### src/rtl/arm_cond_pkg.sv
// ARM condition-code definitions and writeback packet fields shared by the result stage and fetch-side branch logic.
// Pure type/constant package: no logic, no latency.
package arm_cond_pkg;

   typedef enum logic [3:0] {
      EQ = 4'b0000,
      NE = 4'b0001,
      CS = 4'b0010,
      CC = 4'b0011,
      MI = 4'b0100,
      PL = 4'b0101,
      VS = 4'b0110,
      VC = 4'b0111,
      HI = 4'b1000,
      LS = 4'b1001,
      GE = 4'b1010,
      LT = 4'b1011,
      GT = 4'b1100,
      LE = 4'b1101,
      AL = 4'b1110,
      NV = 4'b1111
   } cond_e;

   localparam int FLAG_N = 3;
   localparam int FLAG_Z = 2;
   localparam int FLAG_C = 1;
   localparam int FLAG_V = 0;

   // Width-independent part of the writeback packet; the stage prepends the M-bit result.
   typedef struct packed {
      logic [3:0] rd;
      logic       reg_write;
      logic       mem_write;
      logic       pcs_src;
      logic       cond_ex;
   } wb_ctl_t;

endpackage

### src/rtl/cond_check.sv
// Evaluates an ARM condition field against NZCV; purely combinational, zero latency.
// No handshake: output follows inputs directly.
module cond_check
   import arm_cond_pkg::*;
(
   input  logic [3:0] i_cond,
   input  logic [3:0] i_flags,
   output logic       o_cond_ex
);

   logic w_n;
   logic w_z;
   logic w_c;
   logic w_v;

   assign w_n = i_flags[FLAG_N];
   assign w_z = i_flags[FLAG_Z];
   assign w_c = i_flags[FLAG_C];
   assign w_v = i_flags[FLAG_V];

   always_comb begin
      o_cond_ex = 1'b1;
      case (cond_e'(i_cond))
         EQ: o_cond_ex = w_z;
         NE: o_cond_ex = !w_z;
         CS: o_cond_ex = w_c;
         CC: o_cond_ex = !w_c;
         MI: o_cond_ex = w_n;
         PL: o_cond_ex = !w_n;
         VS: o_cond_ex = w_v;
         VC: o_cond_ex = !w_v;
         HI: o_cond_ex = w_c && !w_z;
         LS: o_cond_ex = !w_c || w_z;
         GE: o_cond_ex = (w_n == w_v);
         LT: o_cond_ex = (w_n != w_v);
         GT: o_cond_ex = !w_z && (w_n == w_v);
         LE: o_cond_ex = w_z || (w_n != w_v);
         // NV is deliberately treated as always-pass on this core.
         default: o_cond_ex = 1'b1;
      endcase
   end

endmodule

### src/rtl/alu_result_stage.sv
// Post-ALU stage: condition check, NZCV update, registered writeback packet; 1 cycle accept-to-output.
// 2-entry skid (output + skid register); in_ready is registered and drops only when the skid entry is full.
module alu_result_stage
   import arm_cond_pkg::*;
#(
   parameter int M = 32
) (
   input  logic         i_clk,
   input  logic         i_rst_n,
   input  logic         i_in_valid,
   output logic         o_in_ready,
   input  logic [M-1:0] i_result,
   input  logic         i_z,
   input  logic         i_n,
   input  logic         i_v,
   input  logic         i_c,
   input  logic [3:0]   i_cond,
   input  logic [1:0]   i_flag_w,
   input  logic         i_reg_w,
   input  logic         i_mem_w,
   input  logic         i_pcs,
   input  logic [3:0]   i_rd,
   input  logic         i_flush,
   output logic         o_out_valid,
   input  logic         i_out_ready,
   output logic [M-1:0] o_out_result,
   output logic [3:0]   o_out_rd,
   output logic         o_out_reg_write,
   output logic         o_out_mem_write,
   output logic         o_out_pcs_src,
   output logic         o_out_cond_ex,
   output logic [3:0]   o_flags_q
);

   // Result width follows M, so the full packet is assembled here around the shared control fields.
   typedef struct packed {
      logic [M-1:0] result;
      wb_ctl_t      ctl;
   } wb_pkt_t;

   logic    r_out_vld;
   logic    r_skid_vld;
   logic    r_in_rdy;
   wb_pkt_t r_out_pkt;
   wb_pkt_t r_skid_pkt;
   logic [3:0] r_flags;

   logic    w_cond_ex;
   logic    w_acc;
   logic    w_deq;
   wb_pkt_t w_in_pkt;
   logic    w_out_vld_nxt;
   logic    w_skid_vld_nxt;
   wb_pkt_t w_out_pkt_nxt;
   wb_pkt_t w_skid_pkt_nxt;
   logic [3:0] w_flags_nxt;

   cond_check u_cond_check (
      .i_cond    (i_cond),
      .i_flags   (r_flags),
      .o_cond_ex (w_cond_ex)
   );

   assign w_acc = i_in_valid && r_in_rdy && !i_flush;
   assign w_deq = r_out_vld && i_out_ready;

   always_comb begin
      w_in_pkt               = '0;
      w_in_pkt.result        = i_result;
      w_in_pkt.ctl.rd        = i_rd;
      w_in_pkt.ctl.reg_write = i_reg_w && w_cond_ex;
      w_in_pkt.ctl.mem_write = i_mem_w && w_cond_ex;
      w_in_pkt.ctl.pcs_src   = i_pcs && w_cond_ex;
      w_in_pkt.ctl.cond_ex   = w_cond_ex;
   end

   // Skid register is only ever occupied while the output register is, so it drains first.
   always_comb begin
      w_out_vld_nxt  = r_out_vld;
      w_out_pkt_nxt  = r_out_pkt;
      w_skid_vld_nxt = r_skid_vld;
      w_skid_pkt_nxt = r_skid_pkt;
      if (i_flush) begin
         w_out_vld_nxt  = 1'b0;
         w_skid_vld_nxt = 1'b0;
      end else if (!r_out_vld || w_deq) begin
         if (r_skid_vld) begin
            w_out_vld_nxt  = 1'b1;
            w_out_pkt_nxt  = r_skid_pkt;
            w_skid_vld_nxt = 1'b0;
         end else begin
            w_out_vld_nxt = w_acc;
            if (w_acc) begin
               w_out_pkt_nxt = w_in_pkt;
            end
         end
      end else if (w_acc) begin
         w_skid_vld_nxt = 1'b1;
         w_skid_pkt_nxt = w_in_pkt;
      end
   end

   always_comb begin
      w_flags_nxt = r_flags;
      if (w_acc && w_cond_ex) begin
         if (i_flag_w[1]) begin
            w_flags_nxt[FLAG_N] = i_n;
            w_flags_nxt[FLAG_Z] = i_z;
         end
         if (i_flag_w[0]) begin
            w_flags_nxt[FLAG_C] = i_c;
            w_flags_nxt[FLAG_V] = i_v;
         end
      end
   end

   always_ff @(posedge i_clk or negedge i_rst_n) begin
      if (!i_rst_n) begin
         r_out_vld  <= 1'b0;
         r_skid_vld <= 1'b0;
         r_in_rdy   <= 1'b0;
         r_out_pkt  <= '0;
         r_skid_pkt <= '0;
         r_flags    <= 4'b0000;
      end else begin
         r_out_vld  <= w_out_vld_nxt;
         r_skid_vld <= w_skid_vld_nxt;
         r_in_rdy   <= !w_skid_vld_nxt;
         r_out_pkt  <= w_out_pkt_nxt;
         r_skid_pkt <= w_skid_pkt_nxt;
         r_flags    <= w_flags_nxt;
      end
   end

   assign o_in_ready      = r_in_rdy;
   assign o_out_valid     = r_out_vld;
   assign o_out_result    = r_out_pkt.result;
   assign o_out_rd        = r_out_pkt.ctl.rd;
   assign o_out_reg_write = r_out_pkt.ctl.reg_write;
   assign o_out_mem_write = r_out_pkt.ctl.mem_write;
   assign o_out_pcs_src   = r_out_pkt.ctl.pcs_src;
   assign o_out_cond_ex   = r_out_pkt.ctl.cond_ex;
   assign o_flags_q       = r_flags;

endmodule

### config.mk
export PLATFORM = asap7
export DESIGN_NAME = alu_result_stage
export DESIGN_NICKNAME = d
export VERILOG_FILES = /design/src/rtl/arm_cond_pkg.sv /design/src/rtl/cond_check.sv /design/src/rtl/alu_result_stage.sv
export SDC_FILE = /design/constraint.sdc
export NUM_CORES = 1
export LEC_CHECK = 0
export ABC_AREA = 1
export CAP_MARGIN = 20
export CORE_MARGIN = 2
export CORE_UTILIZATION = 50
export CORNER = TC
export DETAILED_ROUTE_END_ITERATION = 6
export DONT_BUFFER_PORTS = 1
export GPL_TIMING_DRIVEN = 0
export PLACE_DENSITY = 0.68
export SLEW_MARGIN = 15
export SYNTH_ARGS = -nofsm -noshare
export SYNTH_HDL_FRONTEND = slang
export SYNTH_SLANG_ARGS = --single-unit
### constraint.sdc
# times in ps, capacitances in fF
create_clock -name i_clk -period 330 [get_ports i_clk]
set_input_delay 16.5 -clock i_clk [delete_from_list [all_inputs] [get_ports i_clk]]
set_output_delay 16.5 -clock i_clk [all_outputs]
set_load 10 [all_outputs]
Yosys cells after proc, flatten, opt, wreduce, memory -nomap -nowiden
Index checks and enable logic that the tools add are counted.
Cells by class
  $add $sub $neg: 0
  $mul: 0
  divide/modulo/power cells: 0
  magnitude comparators: 0
  equality and inequality tests: 15
  shift operators: 0
  muxes and demuxes: 9
  bitwise gates (word level): 2
  reductions and logical operators: 26
Operator list (number)
  $mux W40: 2
  $eq A4 B4 Y1 const B: 6
  $eq A4 B3 Y1 const B: 4
  $pmux W1 S14: 1
  $logic_and A1 B1 Y1: 9
  $eq A4 B2 Y1 const B: 2
  $logic_not A1 Y1: 7
  $mux W1: 6
  $reduce_and A3 Y1: 2
  $eq A4 B1 Y1 const B: 1
  $logic_not A4 Y1: 1
  $reduce_and A2 Y1: 2
  $reduce_bool A2 Y1: 2
  $logic_or A1 B1 Y1: 3
  $not A1 Y1: 2
  $eq A1 B1 Y1: 1
  $ne A1 B1 Y1: 1
Storage, ports and cells
  bits in registers: 87
  bits in latches: 0
  RAM bits: 0
  memory bits (read-only): 0
  output and inout port bits: 46
  logic and storage cells: 69
  memories: 0

Depth between registers and ports, before layout
Gate-level depths: netlist of run 1.
  depth after elaboration: 6
  gate-level depth with buffers: 10
  mapped depth without buffers: 9

Cells and area by module
Synthesis of run 1 repeated with hierarchy kept, for this count alone.
Unflattened totals
  cell total of the unflattened synthesis: 556
  area, all modules: 77.959 um^2
Modules (own cells, without submodules)
  alu_result_stage: instances 1, cells each 520, area each 74.271 um^2
  cond_check: instances 1, cells each 36, area each 3.689 um^2

Worst setup path before layout of run 1
No wires, ideal clock.
  path kind: flip-flop to flip-flop
  start: reg r_flags[1], in the netlist o_flags_q[1]
  end: reg r_flags[3], in the netlist o_flags_q[3]
  setup time: 21.6 ps
  data arrival time: 255.4 ps
  data required time: 308.4 ps
  path slack: 53.0 ps
  cell stages (with the launch flop): 9
  path through: DFFASRHQNx1 > INVx2 > AOI21x1 > NOR2x1 > AOI21x1 > NOR3x2 > AOI21x1 > AOI21x1 > NOR2x2
Between the ends
  longest elaborated chain between the ends: 5
  elaborated cells on any way between the ends: 6
  those cells by class: mux (1); reduce/logical (5)
Ends and longest elaborated chain
  start: declaration: RTL line alu_result_stage.sv:46  | logic [3:0] r_flags;
  start signal: assignment: RTL line alu_result_stage.sv:131  | r_flags <= w_flags_nxt;
  $logic_not A1 Y1: RTL line cond_check.sv:27, cond_check.sv:33
  $logic_or A1 B1 Y1: RTL line cond_check.sv:33  | LS: o_cond_ex = !w_c || w_z;
  $pmux W1 S14 (*): RTL line cond_check.sv:23  | case (cond_e'(i_cond))
  $logic_and A1 B1 Y1 (*): RTL line alu_result_stage.sv:105  | if (w_acc && w_cond_ex) begin
  $reduce_and A2 Y1 (no source line) (*)
Every way passes the cells marked *; elsewhere a longest branch is shown, timed or not.
A chain may end at the register's enable or synchronous reset.

Worst setup path after layout of run 1
  start: reg r_flags[1], in the netlist o_flags_q[1]
  end: reg r_skid_pkt[1] (netlist name)
Between the ends
  longest elaborated chain between the ends: 4
  elaborated cells on any way between the ends: 5
  those cells by class: mux (1); reduce/logical (4)
Ends and longest elaborated chain
  $logic_not A1 Y1: RTL line cond_check.sv:27, cond_check.sv:33
  $logic_or A1 B1 Y1: RTL line cond_check.sv:33
  $pmux W1 S14 (*): RTL line cond_check.sv:23
  $logic_and A1 B1 Y1 (*): RTL line alu_result_stage.sv:73  | w_in_pkt.ctl.pcs_src = i_pcs && w_cond_ex;
  end signal: assignment: RTL line alu_result_stage.sv:130  | r_skid_pkt <= w_skid_pkt_nxt;
  end: declaration: RTL line alu_result_stage.sv:45  | wb_pkt_t r_skid_pkt;
Marks and branches as above.

==> impl_metrics.tcl, run 1 <==
set metrics [dict create \
    run_status "finished clean" \
    grtUsageTotal_pct 7.26 \
    post_synthesis_instance_area_um2 69.1 \
    wl_per_cell_um 1.77 \
    hold_viol_final 0 \
    timing.max_slew.rel_slack_pct 45.2 \
    synth.area.top_cells "DFFASRHQNx1_ASAP7_75t_R, NOR2x1_ASAP7_75t_R, AO21x1_ASAP7_75t_R" \
    worstMarginPinSlew_ps 175 \
    initial_utilization_pct 52.2 \
    dp.cells 662 \
    synth_instances 492 \
    cts_made_buffers 9 \
    layout-drive-gt1-share_pct 30.3 \
    cellPowerDensity_nw_per_um2 13900 \
    timing.final.setup_violations 0 \
    num_antenna_cells 0 \
    final_design_area_no_fill_um2 88.6 \
    max-vdd-ir-drop_uv 5120 \
    area_growth_syn_to_layout_pct 28.4 \
    post_dp_cell_area_um2 75.3 \
    worst_clock_skew_ps 3.83 \
    postRouteAntennaNets 0 \
    layout.cells.most_common "BUFx2_ASAP7_75t_R" \
    aggregate_global_routing_overflow 0 \
    cp_max_fo 8 \
    viasPerCell 6.07 \
    finalPower_mw 1.23 \
    final.setup.tns_ps 0 \
    rsz0062_at_grt "false" \
    hold_slack_ps 3.01 \
    startpoint_type "flip-flop" \
    first_pass_iters 3 \
    number_of_global_route_vias_before_repair 4853 \
    syn_area_per_cell_um2 0.140 \
    cellLeakagePower_nw 58.1 \
    place_congestion 0.529 \
    coreArea_um2 132 \
    clockRootBuffer "BUFx4_ASAP7_75t_R" \
    die-width_um 15.8 \
    critical_path_required_ps 379 \
    grt_start_max_net_pins 88 \
    postSynthRegisterBits 87 \
    fmax_mhz 3200 \
    design.die.area_um2 248 \
    final_non_filler_cell_total 830 \
    drt-initial-drc-count 108 \
    cts_max_level 3 \
    holdCritPathClass "in2reg" \
    clkSlewWorstSetupHoldPaths_ps 27 \
    netlist.area_leader.share_pct 47.8 \
    die_h_um 15.8 \
    timing.final.crit_share_pct 94.8 \
    port_buffers 0 \
    synth-warning-count 1 \
    max_cap_violations 0 \
    clock_tree.buffer_depth 2 \
    layout.core_utilization_pct 67.0 \
    num_rows 42 \
    post-synth-top-area-cell "DFFASRHQNx1_ASAP7_75t_R" \
    drt-total-wl_mm 1.47 \
    synth_sequential_area_ratio_pct 47.8 \
    grt_first_pass_wirelength_mm 2.36 \
    setup.worst_path.end_class "flip-flop" \
    later_pin_clock_latency_in_the_skew_report_ps 65 \
    report.final.slew_viol_count 0 \
    place_hpwl_mm 1.04 \
    placement.setup.worst_slack_ps 32.4 \
    drc_errors 0 \
    cts.sink_count 87 \
    floorplan.io_pins 100 \
    fin_nets 795 \
    layout_common_cells "BUFx2_ASAP7_75t_R, NOR2x1_ASAP7_75t_R, AO21x1_ASAP7_75t_R" \
    layout_min_cycle_time_ps 313 \
    layout_setup_ws_ps 17.1 \
    cts_tree "done" \
    worst-setup-path-type "reg2reg" \
    r2r_slack_ps 17 \
    routed-via-count 5041 \
    synth.distinct_cells 27 \
    critPathArrivalTime_ps 362 \
]
## report_power, final
| group | switching, mW | leakage [nW] | internal [mW] |
|---|---|---|---|
| clock | 0.108 | 2.73 | 0.111 |
| sequential | 0.0754 | 15.1 | 0.389 |
| combinational | 0.339 | 40.3 | 0.209 |
| total | 0.522 | 58.1 | 0.709 |
## Yosys cell counts
master / instances
NOR3x2_ASAP7_75t_R: 1
XNOR2x2_ASAP7_75t_R: 1
OAI21x1_ASAP7_75t_R: 15
AOI21x1_ASAP7_75t_R: 16
INVx4_ASAP7_75t_R: 1
INVx1_ASAP7_75t_R: 52
NOR3x1_ASAP7_75t_R: 5
NAND3x1_ASAP7_75t_R: 1
DFFASRHQNx1_ASAP7_75t_R: 87
NOR2x1_ASAP7_75t_R: 121
XOR2x2_ASAP7_75t_R: 1
BUFx12f_ASAP7_75t_R: 2
AO21x1_ASAP7_75t_R: 116
INVx5_ASAP7_75t_R: 1
NAND2x1_ASAP7_75t_R: 18
NAND2x2_ASAP7_75t_R: 5
INVx8_ASAP7_75t_R: 1
BUFx2_ASAP7_75t_R: 16
AND3x1_ASAP7_75t_R: 2
AND2x4_ASAP7_75t_R: 2
BUFx6f_ASAP7_75t_R: 9
INVx2_ASAP7_75t_R: 8
NOR2x2_ASAP7_75t_R: 5
INVx3_ASAP7_75t_R: 2
AND2x2_ASAP7_75t_R: 2
AND3x4_ASAP7_75t_R: 1
TIEHIx1_ASAP7_75t_R: 1
## worst max-delay path, cell delays in order, from the launching register on
cell                     delay [ps]
DFFASRHQNx1_ASAP7_75t_R          81
INVx2_ASAP7_75t_R                42
AOI21x1_ASAP7_75t_R              31
NOR2x1_ASAP7_75t_R               17
AOI21x1_ASAP7_75t_R              21
NOR3x2_ASAP7_75t_R               23
NAND2x2_ASAP7_75t_R              29
NAND2x1_ASAP7_75t_R              16
OAI21x1_ASAP7_75t_R              13
BUFx2_ASAP7_75t_R                21
## routing by layer
layer	vias to the layer above	track usage (%)	wire [µm]
M5	0	2.43	65
M7	-	0	0
M2	2723	15.2	534
M4	59	3.19	169
M3	306	14.6	701
M6	0	0	0
M1	1953	-	-
## final timing paths
path | cells past startpoint | start | endpoint
worst max-delay path | 9 | o_flags_q[1] | r_skid_pkt[1]
worst min-delay path | 4 | i_result[19] | r_skid_pkt[27]
worst max register to register | 9 | o_flags_q[1] | r_skid_pkt[1]
worst min register to register | 1 | o_out_cond_ex | o_out_cond_ex
max in group asynchronous | 4 | i_rst_n | o_flags_q[3]
min in group asynchronous | 4 | i_rst_n | r_skid_pkt[13]
## cell families (layout without fill, tap and decap cells)
kind of cell	Yosys count	in the layout	share of synthesized area, %
buf+inv	92	260	9.02
compound gates	147	147	19.9
simple gates	163	163	22.8
other cells	1	87	0.0633
flops	87	87	47.8
xor+xnor	2	2	0.465
## layout make-up
class	instances	area [µm²]
buffer	27	3.00
clock buffer	14	1.88
clock inverter	2	0.204
fill	717	43.6
inverter	65	3.22
multi-input combinational	312	29.8
sequential	87	33.0
tap	84	2.45
tie	87	3.81
timing repair buffer	152	11.3
## timing repair
item / in CTS / in global routing
hold buffers: 138 / 14
setup buffers: 0 / 0
hold endpoints to repair: 172 / 5
## state kept, by name, summed over array words and instances, names as in the netlist
name / flops
o_out_mem_write: 1
o_flags_q: 4
o_out_cond_ex: 1
o_out_rd: 4
o_out_result: 32
o_out_valid: 1
r_skid_vld: 1
o_out_reg_write: 1
o_out_pcs_src: 1
r_skid_pkt: 40
o_in_ready: 1
No activity file was read; power rests on OpenSTA's default activity.
==> inputs of run 2 (changes only) <==
Settings changed: PLACE_DENSITY 0.68 to 0.79.
==> run 2 against run 1 <==
Against the previous run: sequential power barely moved; worst hold slack worse by 0.63 ps; critical path type unchanged; clock skew up 0.27 ps; critical endpoint is now o_out_pcs_src; clock-buffer cell count fell by 1; final area is 0.25% lower.
==> impl_metrics.tcl, run 2 (synthesis results as in run 1) <==
set metrics [dict create \
    run_status "finished clean" \
    layout.cells.most_common "BUFx2_ASAP7_75t_R" \
    holdCritPathClass "in2reg" \
    cellLeakagePower_nw 57.8 \
    switchingPower_uw 525 \
    timing.max_slew.rel_slack_pct 61.0 \
    grt_start_max_net_pins 88 \
    dp.cells 662 \
    later_pin_clock_latency_in_the_skew_report_ps 65 \
    max_cap_violations 0 \
    num_antenna_cells 0 \
    max-vdd-ir-drop_uv 5340 \
    initial_utilization_pct 52.2 \
    largest_reg_flops 40 \
    seq_power_share_pct 38.2 \
    num_rows 42 \
    routed-via-count 5126 \
    cts_max_level 3 \
    final_non_filler_cell_total 830 \
    largest-register "r_skid_pkt" \
    hold_slack_ps 2.38 \
    place_hpwl_mm 1.04 \
    postCtsHoldBufs 136 \
    switching_share_pct 43.2 \
    ff2ff_path_depth 9 \
    finalPower_mw 1.22 \
    number_of_global_route_vias_before_repair 4965 \
    worst_clock_skew_ps 4.10 \
    cp-endpoint "o_out_pcs_src" \
    port_buffers 0 \
    clock_tree.buffer_depth 2 \
    final_design_area_no_fill_um2 88.4 \
    part_of_the_power_in_the_clock_network_pct 16.7 \
    timing.critical_path.depth 9 \
    multi_input_comb_area_um2 29.8 \
    rsz0062_at_grt "false" \
    cp_max_fo 8 \
    final.setup.tns_ps 0 \
    slowest_stage "DFFASRHQNx1_ASAP7_75t_R" \
    cts.sink_count 87 \
    die_h_um 15.8 \
    cellPowerDensity_nw_per_um2 13700 \
    grt_first_pass_wirelength_mm 2.41 \
    cp_cell_sequence "INVx2, AOI21x1, NOR2x1, AOI21x1, NOR3x2, NAND2x2, AOI21x1, BUFx2, OAI21x1" \
    setup.worst_path.end_class "flip-flop" \
    worst_path_dominant_cell_family "flip-flops" \
    cts_made_buffers 9 \
    clkSlewWorstSetupHoldPaths_ps 27 \
    critical_path_required_ps 378 \
    drt-initial-drc-count 112 \
    pwr-share-comb_pct 45.1 \
    max_stage_delay_ps 81 \
    timing.final.crit_share_pct 96.0 \
    critPathArrivalTime_ps 365 \
    coreArea_um2 132 \
    startpoint_type "flip-flop" \
    die-width_um 15.8 \
    drc_errors 0 \
    cts.repair_timing.setup_buffer_count 0 \
    design.die.area_um2 248 \
    viasPerCell 6.18 \
    r2r_slack_ps 13 \
    layout-drive-gt1-share_pct 30.3 \
    layout_common_cells "BUFx2_ASAP7_75t_R, NOR2x1_ASAP7_75t_R, AO21x1_ASAP7_75t_R" \
    fillerInstances 637 \
    hold_viol_final 0 \
    critPathLaunch "o_flags_q[1]" \
    fmax_mhz 3160 \
    grtUsageTotal_pct 7.47 \
    fin_nets 795 \
    clockRootBuffer "BUFx4_ASAP7_75t_R" \
    reg2reg_end "o_out_pcs_src" \
    area_growth_syn_to_layout_pct 28.0 \
    worst-setup-path-type "reg2reg" \
    crit_buf_inv 2 \
    place_congestion 0.548 \
    layout_min_cycle_time_ps 317 \
    regArea_um2 33.0 \
    postRouteAntennaNets 0 \
    report.final.slew_viol_count 0 \
    power_report.internal_total_uw 690 \
    wl_per_cell_um 1.85 \
    cp_common_cell "AOI21x1_ASAP7_75t_R" \
    cts_tree "done" \
    floorplan.io_pins 100 \
    timing.final.setup_violations 0 \
    first_pass_iters 4 \
    aggregate_global_routing_overflow 0 \
    drt-total-wl_mm 1.54 \
    r2r_start "o_flags_q[1]" \
    post_dp_cell_area_um2 75.3 \
    worstMarginPinSlew_ps 125 \
]
## run 2: power by group through the flow
stage | clock, mW | sequential, mW | combinational (mW)
2_1_floorplan | 0 | 0.465 | 0.434
5_1_grt | 0.215 | 0.470 | 0.570
6_report | 0.203 | 0.464 | 0.549
4_1_cts | 0.204 | 0.464 | 0.543
3_3_place_gp | 0 | 0.470 | 0.458
3_5_place_dp | 0 | 0.472 | 0.463
## run 2: worst reg2reg max path, stage by stage (launching register included)
cell	delay, ps
DFFASRHQNx1_ASAP7_75t_R	81
INVx2_ASAP7_75t_R	42
AOI21x1_ASAP7_75t_R	32
NOR2x1_ASAP7_75t_R	17
AOI21x1_ASAP7_75t_R	21
NOR3x2_ASAP7_75t_R	23
NAND2x2_ASAP7_75t_R	30
AOI21x1_ASAP7_75t_R	17
BUFx2_ASAP7_75t_R	23
OAI21x1_ASAP7_75t_R	13
## run 2: how the worst min path moves through the flow
stage | from | to | slack, ps | cells after the start
global placement | i_rst_n | o_out_result[15] | -2 | 0
finish | i_flush | o_out_valid | 2 | 5
detailed placement | i_rst_n | o_out_result[18] | -2 | 0
floorplan | i_rst_n | o_flags_q[0] | -5 | 0
global route | i_result[1] | r_skid_pkt[9] | 0.1 | 4
CTS | i_v | o_flags_q[0] | -46 | 2
## run 2: area by class of cell
cell class | count | share of cell area, %
multi-input cells | 312 | 33.7
clock buffers | 13 | 1.81
clock inverters | 3 | 0.297
plain buffers | 27 | 3.40
inverters | 65 | 3.64
flip-flops and latches | 87 | 37.3
repair buffers | 152 | 12.8
well taps | 84 | 2.77
tie cells | 87 | 4.30
## run 2: stage by stage
stage,setup WS [ps],util [%]
floorplan,53.0,-
global placement,36.9,56.9
detailed placement,32.6,56.9
CTS,16.5,66.0
global route,2.08,66.8
finish,13.2,66.8
## run 2: routing by layer
metal	up-vias	track usage (%)	share of wire [%]	wire length, µm
M1	1954	-	-	-
M2	2757	14.3	33	503
M3	345	16.3	51	782
M4	70	2.85	11	169
M5	0	2.81	5.1	79
M6	0	0	0	0
M7	-	0	0	0
==> inputs of run 3 (changes only) <==
Settings changed: PLACE_DENSITY 0.79 to 0.7, SETUP_SLACK_MARGIN from default to 50.0.
Clock period 330 ps to 380 ps, I/O delays scaled along.
==> run 3 against run 2 <==
Against the previous run: core utilization fell by 0.12 points; register-to-register slack improved by 54 ps; wire length fell by 4.2%; clock power fell by 18%.
==> impl_metrics.tcl, run 3 (synthesis results as in run 1) <==
set metrics [dict create \
    part_of_the_power_in_the_clock_network_pct 16.0 \
    cts.sink_count 87 \
    die-width_um 15.8 \
    critPathArrivalTime_ps 361 \
    min-delay-start "i_reg_w" \
    power_report.internal_total_uw 592 \
    num_antenna_cells 0 \
    min_delay_path_depth 5 \
    r2r_slack_ps 67 \
    initial_utilization_pct 52.2 \
    layout-drive-gt1-share_pct 30.2 \
    place_congestion 0.539 \
    cts.repair_timing.setup_buffer_count 0 \
    worst_clock_skew_ps 4.47 \
    cts_max_level 3 \
    largest-register "r_skid_pkt" \
    routed-via-count 5050 \
    clockRootBuffer "BUFx4_ASAP7_75t_R" \
    final_design_area_no_fill_um2 88.3 \
    later_pin_clock_latency_in_the_skew_report_ps 65 \
    timing.max_slew.rel_slack_pct 45.4 \
    holdCritPathClass "in2reg" \
    wl_m2_um 528 \
    m3WireLength_um 711 \
    finalPower_mw 1.04 \
    layout_common_cells "BUFx2_ASAP7_75t_R, NOR2x1_ASAP7_75t_R, AO21x1_ASAP7_75t_R" \
    grtUsageTotal_pct 7.37 \
    final_non_filler_cell_total 829 \
    clkSlewWorstSetupHoldPaths_ps 27 \
    num_rows 42 \
    coreArea_um2 132 \
    design.die.area_um2 248 \
    report.final.slew_viol_count 0 \
    timing.final.setup_violations 0 \
    switchingPower_uw 452 \
    worst-setup-path-type "reg2reg" \
    drt-total-wl_mm 1.47 \
    wl_per_cell_um 1.78 \
    topRoutingLayerUsed "M5" \
    viasPerCell 6.09 \
    postRouteAntennaNets 0 \
    hold_viol_final 0 \
    pwr-share-comb_pct 45.4 \
    worstMarginPinSlew_ps 175 \
    first_pass_iters 4 \
    rsz0062_at_grt "false" \
    cellPowerDensity_nw_per_um2 11800 \
    seq_power_share_pct 38.6 \
    post_dp_cell_area_um2 75.3 \
    switching_share_pct 43.3 \
    floorplan.io_pins 100 \
    fin_nets 794 \
    cellLeakagePower_nw 57.5 \
    cp_max_fo 8 \
    number_of_global_route_vias_before_repair 4867 \
    final.setup.tns_ps 0 \
    drt-initial-drc-count 94 \
    reg2reg_end "r_skid_pkt[2]" \
    place_hpwl_mm 1.04 \
    grt_start_max_net_pins 88 \
    hold_slack_ps 5.92 \
    max-vdd-ir-drop_uv 4340 \
    drc_errors 0 \
    aggregate_global_routing_overflow 0 \
    cts_made_buffers 9 \
    fillerInstances 678 \
    timing.final.crit_share_pct 82.3 \
    hold_end "o_out_reg_write" \
    cts_tree "done" \
    ff2ff_path_depth 9 \
    run_status "finished clean" \
    max_cap_violations 0 \
    layout_min_cycle_time_ps 313 \
    largest_reg_flops 40 \
    layout.cells.most_common "BUFx2_ASAP7_75t_R" \
    setup.worst_path.end_class "flip-flop" \
    die_h_um 15.8 \
    fmax_mhz 3200 \
    critical_path_required_ps 428 \
    dp.cells 662 \
    grt_first_pass_wirelength_mm 2.39 \
    port_buffers 0 \
    routed-wl-m4_um 160 \
    r2r_start "o_flags_q[1]" \
    startpoint_type "flip-flop" \
    area_growth_syn_to_layout_pct 27.8 \
    clock_tree.buffer_depth 2 \
]
-- run 3: changes by cell type in the layout (fill, tap and decap cells not counted), sizes merged --
cell,before,now
BUF,192,190
INV,68,69
-- run 3: routing by layer --
layer / global-route usage (%) / vias to the layer above
M7: 0 / -
M6: 0 / 0
M5: 2.80 / 0
M4: 2.77 / 64
M3: 14.8 / 308
M2: 15.7 / 2727
M1: - / 1951
-- run 3: worst max-delay path by stage --
stage / slack, ps / cells after the start / endpoint / startpoint
after global placement: 87 / 8 / r_skid_pkt[1] / o_flags_q[1]
after global routing: 56 / 9 / r_skid_pkt[2] / o_flags_q[1]
after CTS: 67 / 9 / r_skid_pkt[2] / o_flags_q[1]
after detailed placement: 84 / 8 / r_skid_pkt[2] / o_flags_q[1]
final: 67 / 9 / r_skid_pkt[2] / o_flags_q[1]
after floorplan: 103 / 8 / o_flags_q[3] / o_flags_q[1]
-- run 3: what timing repair did --
action	CTS	global route
setup endpoints to repair	0	0
hold buffers	136	15
hold endpoints to repair	172	9
-- run 3: layout make-up --
class	instances	area (µm²)	share of cell area (%)
Buffer	27	3.00	3.40
Clock buffer	12	1.44	1.64
Clock inverter	4	0.335	0.380
Inverter	65	3.22	3.65
Multi-Input combinational cell	312	29.8	33.8
Sequential cell	87	33.0	37.4
Tap cell	84	2.45	2.78
Tie cell	87	3.81	4.31
Timing Repair Buffer	151	11.2	12.7
-- run 3: through the flow --
step                setup WS, ps  utilization, %
floorplan                    103               -
global placement            86.9            56.9
detailed placement          83.6            56.9
CTS                         67.1            65.9
global route                56.0            66.7
finish                      67.1            66.7
-- run 3: power groups by stage --
stage	registers [mW]	clock network [mW]	logic [mW]
2_1_floorplan	0.403	0	0.377
3_3_place_gp	0.408	0	0.398
3_5_place_dp	0.410	0	0.402
4_1_cts	0.403	0.170	0.470
5_1_grt	0.408	0.178	0.495
6_report	0.403	0.167	0.474
-- run 3: worst max-delay path, cell delays in order, from the launching register on --
cell                     delay (ps)
DFFASRHQNx1_ASAP7_75t_R          80
INVx2_ASAP7_75t_R                41
AOI21x1_ASAP7_75t_R              31
NOR2x1_ASAP7_75t_R               17
AOI21x1_ASAP7_75t_R              21
NOR3x2_ASAP7_75t_R               23
NAND2x2_ASAP7_75t_R              30
NAND2x1_ASAP7_75t_R              16
OAI21x1_ASAP7_75t_R              14
BUFx2_ASAP7_75t_R                20
